### src/rtl/dout_emulator.sv
// AD7771 DOUT-interface transmitter: drives /DRDY, DCLK and DOUT as master, 64-bit frames MSB first.
// Optional DOUT_TEST_PATTERN_EN replaces the channel fields with a frame counter and its complement.
module dout_emulator #(
  parameter int unsigned CLK_DIV      = 4,
  parameter int unsigned FRAME_PERIOD = 600
) (
  input  logic        clk_i,
  input  logic        reset_i,
  input  logic        en_i,
  input  logic [7:0]  hdr1_i,
  input  logic [23:0] ch1_i,
  input  logic [7:0]  hdr2_i,
  input  logic [23:0] ch2_i,
  output logic        drdy_o,
  output logic        dclk_o,
  output logic        dout_o,
  output logic        load_o,
  output logic        tick_o,
  output logic        busy_o
);

  localparam int unsigned TimerW = (FRAME_PERIOD > 1) ? $clog2(FRAME_PERIOD) : 1;
  localparam int unsigned DivW   = $clog2(CLK_DIV + 1);

  if (CLK_DIV < 4) begin : g_bad_clk_div
    $error("dout_emulator: CLK_DIV must be >= 4");
  end

  if (FRAME_PERIOD < (2 * 64 + 1) * CLK_DIV + 2) begin : g_bad_frame_period
    $error("dout_emulator: FRAME_PERIOD too short for a 64-bit frame at this CLK_DIV");
  end

  typedef enum logic [2:0] {
    StIdle,
    StSetup,
    StClkLo,
    StClkHi,
    StDone
  } state_e;

  state_e              state_q, state_d;
  logic [TimerW-1:0]   timer_q, timer_d;
  logic [DivW-1:0]     div_q, div_d;
  logic [6:0]          bit_q, bit_d;
  // Bit 63 goes straight onto DOUT at the latch, so only the remaining 63 bits are held here.
  logic [62:0]         sreg_q, sreg_d;
  logic                drdy_q, drdy_d;
  logic                dclk_q, dclk_d;
  logic                dout_q, dout_d;
  logic                load_q, load_d;
  logic                tick_q, tick_d;
  logic                busy_q, busy_d;

  logic [63:0]         frame;
  logic                latch;
  logic                div_end;

`ifdef DOUT_TEST_PATTERN_EN
  logic [23:0] cnt_q;
  logic        unused_ch;

  assign unused_ch = ^{ch1_i, ch2_i};

  always_ff @(posedge clk_i or posedge reset_i) begin
    if (reset_i) begin
      cnt_q <= '0;
    end else if (latch) begin
      cnt_q <= cnt_q + 24'd1;
    end
  end

  assign frame = {hdr1_i, cnt_q, hdr2_i, ~cnt_q};
`else
  assign frame = {hdr1_i, ch1_i, hdr2_i, ch2_i};
`endif

  // Timer free-runs while enabled so /DRDY falls stay exactly FRAME_PERIOD apart.
  always_comb begin
    timer_d = '0;
    if (en_i) begin
      if (timer_q == TimerW'(FRAME_PERIOD - 1)) begin
        timer_d = '0;
      end else begin
        timer_d = timer_q + 1'b1;
      end
    end
  end

  assign latch   = (state_q == StIdle) && en_i && (timer_q == '0);
  assign div_end = (div_q == DivW'(CLK_DIV - 1));

  always_comb begin
    state_d = state_q;
    div_d   = div_q;
    bit_d   = bit_q;
    sreg_d  = sreg_q;
    drdy_d  = drdy_q;
    dclk_d  = dclk_q;
    dout_d  = dout_q;
    busy_d  = busy_q;
    load_d  = 1'b0;
    tick_d  = 1'b0;

    unique case (state_q)
      StIdle: begin
        if (latch) begin
          sreg_d  = frame[62:0];
          dout_d  = frame[63];
          load_d  = 1'b1;
          drdy_d  = 1'b0;
          dclk_d  = 1'b1;
          busy_d  = 1'b1;
          div_d   = '0;
          bit_d   = '0;
          state_d = StSetup;
        end
      end

      StSetup: begin
        if (div_end) begin
          div_d   = '0;
          dclk_d  = 1'b0;
          state_d = StClkLo;
        end else begin
          div_d = div_q + 1'b1;
        end
      end

      StClkLo: begin
        if (div_end) begin
          div_d   = '0;
          dclk_d  = 1'b1;
          state_d = StClkHi;
          bit_d   = bit_q + 7'd1;
          // bit_q counts completed DCLK falls minus one; the 64th rising edge only emits tick.
          if (bit_q < 7'd63) begin
            dout_d = sreg_q[62];
            sreg_d = {sreg_q[61:0], 1'b0};
          end else begin
            tick_d = 1'b1;
          end
        end else begin
          div_d = div_q + 1'b1;
        end
      end

      StClkHi: begin
        if (div_end) begin
          div_d = '0;
          if (bit_q == 7'd64) begin
            state_d = StDone;
          end else begin
            dclk_d  = 1'b0;
            state_d = StClkLo;
          end
        end else begin
          div_d = div_q + 1'b1;
        end
      end

      StDone: begin
        drdy_d  = 1'b1;
        dout_d  = 1'b0;
        busy_d  = 1'b0;
        state_d = StIdle;
      end

      default: begin
        state_d = StIdle;
      end
    endcase
  end

  always_ff @(posedge clk_i or posedge reset_i) begin
    if (reset_i) begin
      state_q <= StIdle;
      timer_q <= '0;
      div_q   <= '0;
      bit_q   <= '0;
      sreg_q  <= '0;
      drdy_q  <= 1'b1;
      dclk_q  <= 1'b1;
      dout_q  <= 1'b0;
      load_q  <= 1'b0;
      tick_q  <= 1'b0;
      busy_q  <= 1'b0;
    end else begin
      state_q <= state_d;
      timer_q <= timer_d;
      div_q   <= div_d;
      bit_q   <= bit_d;
      sreg_q  <= sreg_d;
      drdy_q  <= drdy_d;
      dclk_q  <= dclk_d;
      dout_q  <= dout_d;
      load_q  <= load_d;
      tick_q  <= tick_d;
      busy_q  <= busy_d;
    end
  end

  assign drdy_o = drdy_q;
  assign dclk_o = dclk_q;
  assign dout_o = dout_q;
  assign load_o = load_q;
  assign tick_o = tick_q;
  assign busy_o = busy_q;

endmodule

### config.mk
export PLATFORM = asap7
export DESIGN_NAME = dout_emulator
export DESIGN_NICKNAME = d
export VERILOG_FILES = /design/src/rtl/dout_emulator.sv
export SDC_FILE = /design/constraint.sdc
export NUM_CORES = 1
export LEC_CHECK = 0
export BUFFER_PORTS_ARGS = -buffer_cell BUFx2_ASAP7_75t_R
export CAP_MARGIN = 20
export CORE_MARGIN = 1.2
export CORE_UTILIZATION = 35
export CORNER = TC
export DETAILED_ROUTE_END_ITERATION = 12
export PLACE_DENSITY = 0.61
export SLEW_MARGIN = 0
export SYNTH_ARGS = -nofsm -noshare
export SYNTH_HDL_FRONTEND = slang
export SYNTH_SLANG_ARGS = --single-unit
### constraint.sdc
# times in ps, capacitances in fF
create_clock -name clk_i -period 485 [get_ports clk_i]
set_input_delay 72.75 -clock clk_i [delete_from_list [all_inputs] [get_ports clk_i]]
set_output_delay 72.75 -clock clk_i [all_outputs]
set_load 5 [all_outputs]
Word level (Yosys, flattened, before mapping). Cells that the tools add are included.

Div/mod/pow operators: 0. Mux-type cells: 36. Equal/unequal tests: 13. Reductions and logical operators: 17. Add/subtract/negate cells: 3. Bitwise gates (word level): 0. Order comparisons: 1. $mul: 0. Shifts and indexed selects: 0.

Operator list (number): 63-bit 2-to-1 mux (3); 63-bit case mux with 2 select lines (1); 3-bit 2-to-1 mux (7); 10-bit 2-to-1 mux (2); 1-bit 2-to-1 mux (14); 7-bit 2-to-1 mux (2); 7-bit case mux with 2 select lines (1); 2-bit inequality test, second input constant (6); 3-bit case mux with 4 select lines (1); 4-bit AND reduction (3); 10-bit by 1-bit adder with 10-bit output, second input constant (1); 10-bit == test, second input constant (1); 10-bit zero test (1); 3-bit by 2-bit == test with 1-bit output, second input constant (3); 7-bit by 1-bit adder with 7-bit output, second input constant (1); 7-bit == test, second input constant (1); 7-bit by 6-bit less-than comparator with 1-bit output, second input constant (1); 3-bit case mux with 2 select lines (1); 6-bit AND reduction (1); 2-bit nonzero test (3); 1-bit case mux with 2 select lines (2); 1-bit case mux with 4 select lines (1); 2-bit AND reduction (2); 4-bit nonzero test (1); other kinds (9) (10).

Latch bits: 0. Output and inout port bits: 6. Memory bits (read-only): 0. Memory bits (writable): 0. Input bits: 67. Memories: 0. Register bits after elaboration: 92.

Depth between registers and ports, before layout. Gate-level depths: netlist of run 1.

Depth after elaboration: 5. Mapped depth: 8.

Least setup slack after synthesis of run 1. OpenSTA, ideal clock, no wires.

Path kind: flip-flop to flip-flop. Start: register state_q[1]. End: register sreg_q[62]. Clock period less this slack: 300.1 ps. Path slack: 184.9 ps. Stages on the path, launching flop included: 8. Data arrival time: 276.5 ps. Path buffers: 2. Required time: 461.5 ps. Cell sequence: DFFASRHQNx1 -> INVx1 -> AND4x1 -> NOR2x1 -> OR2x2 -> BUFx4f -> BUFx4f -> AOI21x1.

Word-level cells in the longest chain between the ends: 5.

Ends and longest elaborated chain: from (decl) (RTL line 41) `state_e state_q, state_d;`; from (signal assigned) (RTL line 176) `state_q <= StIdle;`; from (signal assigned) (RTL line 188) `state_q <= state_d;`; 3-bit zero test (RTL line 89, 104); 1-bit logical AND (2 in a row) (RTL line 89) `assign latch = (state_q == StIdle) && en_i && (timer_q == '0);`; 2-bit inequality test (no source line); 4-bit AND reduction (no source line); to (signal assigned) (RTL line 192) `sreg_q <= sreg_d;`; to (decl) (RTL line 46) `logic [62:0] sreg_q, sreg_d;`.

Several ways; a longest one is shown, not always the timed one. A chain may end at the register's enable or synchronous reset.

Worst setup path in the final report of run 1.
Start: register state_q[2]. End: register sreg_q[51].

Same word-level chain as after synthesis.

==> results of run 1 <==
==> layer usage <==
metal  track usage  share of wire
M7               0              0
M6               0              0
M5          0.0184          0.042
M4          0.0224          0.071
M3           0.115           0.48
M2           0.137           0.40
==> stage by stage <==
stage / hold WS, ps / power [W] / std cells / cell area [µm²] / utilization
floorplan: 55.1 / 0.000783 / 527 / 72.9 / -
global placement: 56.1 / 0.000808 / 675 / 79.0 / 0.410
detailed placement: 57.0 / 0.000814 / 675 / 79.0 / 0.410
CTS: 24.5 / 0.000937 / 691 / 80.8 / 0.419
global route: 22.1 / 0.000971 / 691 / 80.8 / 0.419
finish: 26.7 / 0.000931 / 691 / 80.8 / 0.419
==> final cells by class <==
| cell class | count | area (µm²) |
|---|---|---|
| Multi-Input combinational cell | 293 | 30.4 |
| Inverter | 20 | 0.904 |
| Tap cell | 102 | 2.97 |
| Tie cell | 92 | 4.02 |
| Timing Repair Buffer | 76 | 5.83 |
| Fill cell | 998 | 112 |
| Sequential cell | 92 | 34.9 |
| Clock buffer | 10 | 0.991 |
| Clock inverter | 6 | 0.787 |
==> registers in the layout (all words and copies together) (netlist names) <==
name	count
timer_q	10
bit_q	7
load_o	1
busy_o	1
div_q	3
state_q	3
dout_o	1
tick_o	1
drdy_o	1
dclk_o	1
sreg_q	63
==> power breakdown <==
group          internal [W]  leakage (nW)  switching, W
logic              0.000167          35.2      0.000232
clock network     0.0000429          1.85     0.0000824
registers          0.000338          16.4     0.0000690
==> worst max-delay path, cell delays in order, from the launching register on <==
cell                     delay (ps)
DFFASRHQNx1_ASAP7_75t_R          98
AND3x1_ASAP7_75t_R               38
AND4x1_ASAP7_75t_R               73
NOR2x1_ASAP7_75t_R               47
OR2x2_ASAP7_75t_R                35
BUFx10_ASAP7_75t_R               31
AOI21x1_ASAP7_75t_R              32
==> Yosys cell counts (5+ instances only) <==
cell	count	share of area
NAND2x1_ASAP7_75t_R	72	0.091
AND4x1_ASAP7_75t_R	5	0.0074
AOI21x1_ASAP7_75t_R	66	0.11
OR2x2_ASAP7_75t_R	9	0.011
AND3x1_ASAP7_75t_R	16	0.020
BUFx2_ASAP7_75t_R	14	0.015
OA21x2_ASAP7_75t_R	8	0.012
OA211x2_ASAP7_75t_R	62	0.10
OAI21x1_ASAP7_75t_R	7	0.012
NOR2x1_ASAP7_75t_R	8	0.010
OR3x1_ASAP7_75t_R	7	0.0089
BUFx4f_ASAP7_75t_R	7	0.012
AO21x1_ASAP7_75t_R	11	0.014
DFFASRHQNx1_ASAP7_75t_R	92	0.51
AND2x2_ASAP7_75t_R	8	0.010
INVx1_ASAP7_75t_R	20	0.013
BUFx3_ASAP7_75t_R	7	0.0089
==> logic make-up (layout without fill, tap and decap cells) <==
family                 Yosys count  count (layout)  share of synthesized area
AO/OA/AOI/OAI                  159             159                      0.264
AND/OR/NAND/NOR                130             130                      0.168
flip-flops                      92              92                      0.506
buffers and inverters           50             112                     0.0525
XOR/XNOR                         4               4                    0.00931
other                            1              92                   0.000635
==> path summary, 6_finish.rpt <==
path,from,slack (ps),endpoint,cells after the start
hold reg to reg,sreg_q[44],55,sreg_q[44],1
max in group asynchronous,reset_i,340,timer_q[6],3
setup / recovery,state_q[2],54,sreg_q[51],6
hold / removal,ch2_i[0],27,sreg_q[0],2
min in group asynchronous,reset_i,28,sreg_q[25],2
setup reg to reg,state_q[2],54,sreg_q[51],6
==> results.rst, run 1 <==
.. list-table::
   :header-rows: 1

   * - Metric
     - Value
   * - # IOs
     - 73
   * - Clock transition at the registers of the reported paths
     - 28 ps
   * - Final critical path time including I/O delays and setup
     - about 430 ps
   * - Post-CTS setup-driven buffer insertion count
     - 0
   * - Number of slew-limit violations in the final report
     - 0
   * - Avg Cell Area, Syn
     - 0.158 µm²
   * - Clk_skew
     - 5.34 ps
   * - Die H
     - approximately 16 µm
   * - Maximum frequency from static timing analysis
     - 2320 MHz
   * - Async set or reset register ratio after synthesis
     - 1.00
   * - Type of destination of the critical path
     - flip-flop
   * - Result of the run
     - finished, final reports clean
   * - Flop and latch count out of synthesis
     - 92
   * - Required time at the endpoint of the critical path
     - 530 ps
   * - Ratio of cells with drive above 1 in the final layout
     - 0.314
   * - Share of synthesized area occupied by flip-flops and latches
     - 0.506
   * - Element type at the critical path start
     - flip-flop
   * - Max Buffers Root-to-Sink
     - 2
   * - Level count of the clock H-tree
     - 3
   * - Global placement routability congestion
     - about 0.54
   * - Final setup violating endpoints
     - 0
   * - Nets
     - roughly 650
   * - Area of the die
     - 270 µm²
   * - M2 wire length
     - 523 µm
   * - Worst Setup Slack, final
     - 54.3 ps
   * - Setup repair after global routing missed its margin
     - no
   * - Total global routing track utilization
     - 0.0598
   * - Syn Inst Count
     - 436
   * - Number of buffers added on ports
     - 72
   * - Total number of yosys warnings
     - 1
   * - M3 WL
     - 624 µm
   * - P per Cell Area
     - around 12000 nW/µm²
   * - Largest net degree at the start of global routing
     - just under 100
   * - Number of nets with antenna violations after routing
     - 0
   * - Mapped Area
     - approximately 69 µm²
   * - Max_slew headroom
     - 0.423
   * - Initial cell density of the core
     - 0.358
   * - Synthesis-to-layout area growth
     - 17.2%
   * - Num Clock Sinks
     - 92
   * - GR Overflow Total
     - 0
   * - Global-route wire length before repair
     - 2.11 mm
   * - Leading cell types in the layout, fill and taps excluded
     - DFFASRHQNx1_ASAP7_75t_R (92), TIEHIx1_ASAP7_75t_R (92), BUFx2_ASAP7_75t_R (73)
   * - Start-to-end type of the worst setup path
     - reg -> reg
   * - Primary FF master, synth
     - DFFASRHQNx1_ASAP7_75t_R
   * - Antenna cells
     - 0
   * - Routed vias/inst
     - 6.76
   * - CTS tree
     - built
   * - Die Span X
     - between 15 and 20 µm
   * - Part of the cycle the worst path needs
     - 0.888
   * - Hold crit path type
     - in -> reg
   * - Average routed wire per standard cell
     - 1.88 µm
   * - M4 WL post-DR
     - between 90 and 100 µm
   * - Final hold violation count
     - 0
   * - # Max-Cap Violations
     - 0
   * - Post-detail-place hpwl
     - between 800 and 900 µm
   * - Slew of the pin with the lowest slew margin
     - 185 ps
   * - Routed wire length
     - between 1 and 1.5 mm
   * - Number of remaining DRC errors
     - 0
   * - Leakage
     - 53.5 nW
   * - Dpl ws
     - 88.3 ps
   * - Setup tns final
     - 0 ps
   * - Number of clock buffers inserted by TritonCTS
     - 9
   * - Starting DRC count in detailed routing
     - 145
   * - DRT Pass-1 Iters
     - 4
   * - Area of the core region
     - 193 µm²
   * - Vias in the first global route
     - 4384
   * - Cell row count
     - 51
   * - Worst-path fanout max
     - between 60 and 70
   * - Clock tree root buffer cell
     - BUFx4_ASAP7_75t_R
   * - Max VDD drop
     - 0.00384 V
   * - Worst EP arrival
     - 476 ps
   * - Number of gates given a new drive strength after cts
     - 0
   * - Yosys cell types
     - 28
   * - CTS hold repair buffers
     - 0
   * - Detailed-route via count
     - 4671
   * - Insertion delay to the later sink of the worst-skew pair
     - 67 ps
(Power assumes the default switching activity.)
==> inputs of run 2 (changes only) <==
CELL_PAD_IN_SITES_DETAIL_PLACEMENT = 2   (was default)
CELL_PAD_IN_SITES_GLOBAL_PLACEMENT = 2   (was default)
PLACE_DENSITY = 0.79   (was 0.61)
==> run 2 against run 1 <==
  * Global-route usage up 0.68 points
  * Setup slack improved by 25 ps
  * Routed wire length up 9.7%
  * Hold slack got worse by 1.6 ps
  * Non-clock buffer count increased by 2
  * Clock-buffer cell count unchanged
  * Combinational power up 2%
  * Sequential power is essentially flat
==> results.rst, run 2 (synthesized netlist as in run 1, its figures left out) <==
.. list-table::
   :header-rows: 1

   * - Metric
     - Value
   * - Result of the run
     - finished, final reports clean
   * - Nets
     - approximately 650
   * - Num Clock Sinks
     - 92
   * - Switching power as a share of total power
     - 0.413
   * - Hold crit path type
     - in -> reg
   * - CTS hold repair buffers
     - 0
   * - Synthesis-to-layout area growth
     - 17.4%
   * - Number of remaining DRC errors
     - 0
   * - Post-detail-place hpwl
     - around 1000 µm
   * - Vias in the first global route
     - between 4000 and 5000
   * - Antenna cells
     - 0
   * - Largest net degree at the start of global routing
     - 107
   * - # IOs
     - between 70 and 80
   * - Routed vias/inst
     - 6.72
   * - Number of slew-limit violations in the final report
     - 0
   * - M4 WL post-DR
     - 74 µm
   * - Die H
     - 16.4 µm
   * - Largest register FFs
     - 63
   * - Net switching power
     - 0.000390 W
   * - Combinational power share
     - 0.429
   * - GR Overflow Total
     - 0
   * - Global placement routability congestion
     - between 0.5 and 0.6
   * - Number of instances in the placed design
     - 677
   * - M3 WL
     - 706 µm
   * - M2 wire length
     - around 580 µm
   * - Post-CTS setup-driven buffer insertion count
     - 0
   * - Overall power of the completed layout
     - around 0.00095 W
   * - Clock tree root buffer cell
     - BUFx4_ASAP7_75t_R
   * - Setup tns final
     - 0 ps
   * - Clock share of power
     - 0.139
   * - Initial cell density of the core
     - 0.358
   * - Area of the core region
     - 193 µm²
   * - Number of buffers added on ports
     - 72
   * - Routed wire length
     - approximately 1.4 mm
   * - Insertion delay to the later sink of the worst-skew pair
     - 67 ps
   * - Worst path cell trace
     - AND2x2 > AND4x1 > OA22x2 > OA211x2 > AOI21x1
   * - Final critical path time including I/O delays and setup
     - 406 ps
   * - M3 track utilization from global routing
     - 0.135
   * - Final hold violation count
     - 0
   * - Largest Register
     - sreg_q
   * - P per Cell Area
     - approximately 12000 nW/µm²
   * - Leakage
     - 53.7 nW
   * - Maximum frequency from static timing analysis
     - 2460 MHz
   * - Total global routing track utilization
     - 0.0666
   * - Element type at the critical path start
     - flip-flop
   * - Largest stage delay on the critical path
     - 100 ps
   * - Final setup violating endpoints
     - 0
   * - Required time at the endpoint of the critical path
     - 531 ps
   * - Cell at the slowest stage of the critical path
     - DFFASRHQNx1_ASAP7_75t_R
   * - Die Span X
     - ~16 µm
   * - Number of clock buffers inserted by TritonCTS
     - 9
   * - Starting DRC count in detailed routing
     - 130
   * - Area of the die
     - 270 µm²
   * - Slew of the pin with the lowest slew margin
     - approximately 230 ps
   * - Number of gates given a new drive strength after cts
     - 0
   * - Sequential power share
     - 0.432
   * - Clock transition at the registers of the reported paths
     - 30 ps
   * - Max VDD drop
     - 0.00394 V
   * - Start-to-end type of the worst setup path
     - reg -> reg
   * - Registers with the most flip-flops
     - sreg_q (63), timer_q (10), bit_q (7)
   * - CTS tree
     - built
   * - Average routed wire per standard cell
     - 2.05 µm
   * - Leading cell types in the layout, fill and taps excluded
     - DFFASRHQNx1_ASAP7_75t_R (92), TIEHIx1_ASAP7_75t_R (92), NAND2x1_ASAP7_75t_R (72), BUFx2_ASAP7_75t_R (72), AOI21x1_ASAP7_75t_R (66)
   * - Non-filler cells, final
     - 693
   * - Max_slew headroom
     - 0.289
   * - Worst EP arrival
     - 452 ps
   * - DRT Pass-1 Iters
     - 4
   * - Internal power consumption
     - 0.000555 W
   * - Ratio of cells with drive above 1 in the final layout
     - 0.316
   * - Level count of the clock H-tree
     - 3
   * - Setup repair after global routing missed its margin
     - no
   * - GRT busiest layer
     - M2
   * - Cell row count
     - a little over 50
   * - Buffers & Inverters on Critical Path
     - 0
   * - Type of destination of the critical path
     - flip-flop
   * - # Max-Cap Violations
     - 0
   * - GRT M2 Usage
     - 0.150
   * - Number of nets with antenna violations after routing
     - 0
   * - Clk_skew
     - around 5 ps
   * - Detailed-route via count
     - 4659
   * - Global-route M4 utilization
     - 0.0159
   * - Global-route wire length before repair
     - 2.35 mm
   * - Worst-path fanout max
     - between 60 and 70
   * - Part of the cycle the worst path needs
     - 0.837
   * - Cell class contributing the biggest share of worst-path delay
     - compound AO/OA/AOI/OAI gates
   * - Max Buffers Root-to-Sink
     - 2
[run 2: power groups by stage]
| stage | Clock (W) | Combinational, W | Sequential, W |
|---|---|---|---|
| 2_1_floorplan | 0 | 0.000378 | 0.000404 |
| 3_3_place_gp | 0 | 0.000398 | 0.000413 |
| 3_5_place_dp | 0 | 0.000406 | 0.000416 |
| 4_1_cts | 0.000135 | 0.000407 | 0.000408 |
| 5_1_grt | 0.000142 | 0.000432 | 0.000414 |
| 6_report | 0.000132 | 0.000406 | 0.000408 |
[run 2: routing by layer]
| metal | vias to the layer above | share of wire |
|---|---|---|
| M7 | - | 0 |
| M6 | 0 | 0 |
| M5 | 0 | 0.041 |
| M4 | 52 | 0.052 |
| M3 | 164 | 0.50 |
| M2 | 2702 | 0.41 |
| M1 | 1741 | - |
[run 2: cell type report]
class / count / area [µm²]
Tie cell: 92 / 4.02
Inverter: 20 / 0.904
Multi-Input combinational cell: 293 / 30.4
Timing Repair Buffer: 78 / 5.89
Sequential cell: 92 / 34.9
Tap cell: 102 / 2.97
Clock inverter: 6 / 0.758
Clock buffer: 10 / 1.12
Fill cell: 1163 / 112
[run 2: worst paths after layout]
check,from,end,slack (ps),cells past startpoint
worst max-delay path,state_q[2],sreg_q[1],79,5
max in group asynchronous,reset_i,sreg_q[30],341,3
min in group asynchronous,reset_i,sreg_q[21],32,2
worst min register to register,sreg_q[18],sreg_q[18],55,1
worst min-delay path,ch2_i[0],sreg_q[0],25,2
worst max register to register,state_q[2],sreg_q[1],79,5
[run 2: worst reg2reg max path, stage by stage, from the launching register on]
cell and delay [ps]:
DFFASRHQNx1_ASAP7_75t_R 100, AND2x2_ASAP7_75t_R 44, AND4x1_ASAP7_75t_R 35, OA22x2_ASAP7_75t_R 75
OA211x2_ASAP7_75t_R 117, AOI21x1_ASAP7_75t_R 15
[run 2: metrics by stage]
step	setup WS, ps	instance area (µm²)	hold slack (ps)	util
5_1_grt	67.2	80.9	20.8	0.420
3_3_place_gp	104	79.1	56.4	0.410
3_5_place_dp	100	79.1	57.2	0.410
2_1_floorplan	59.5	72.9	55.1	-
6_report	79.0	80.9	25.1	0.420
4_1_cts	95.3	80.9	22.6	0.420
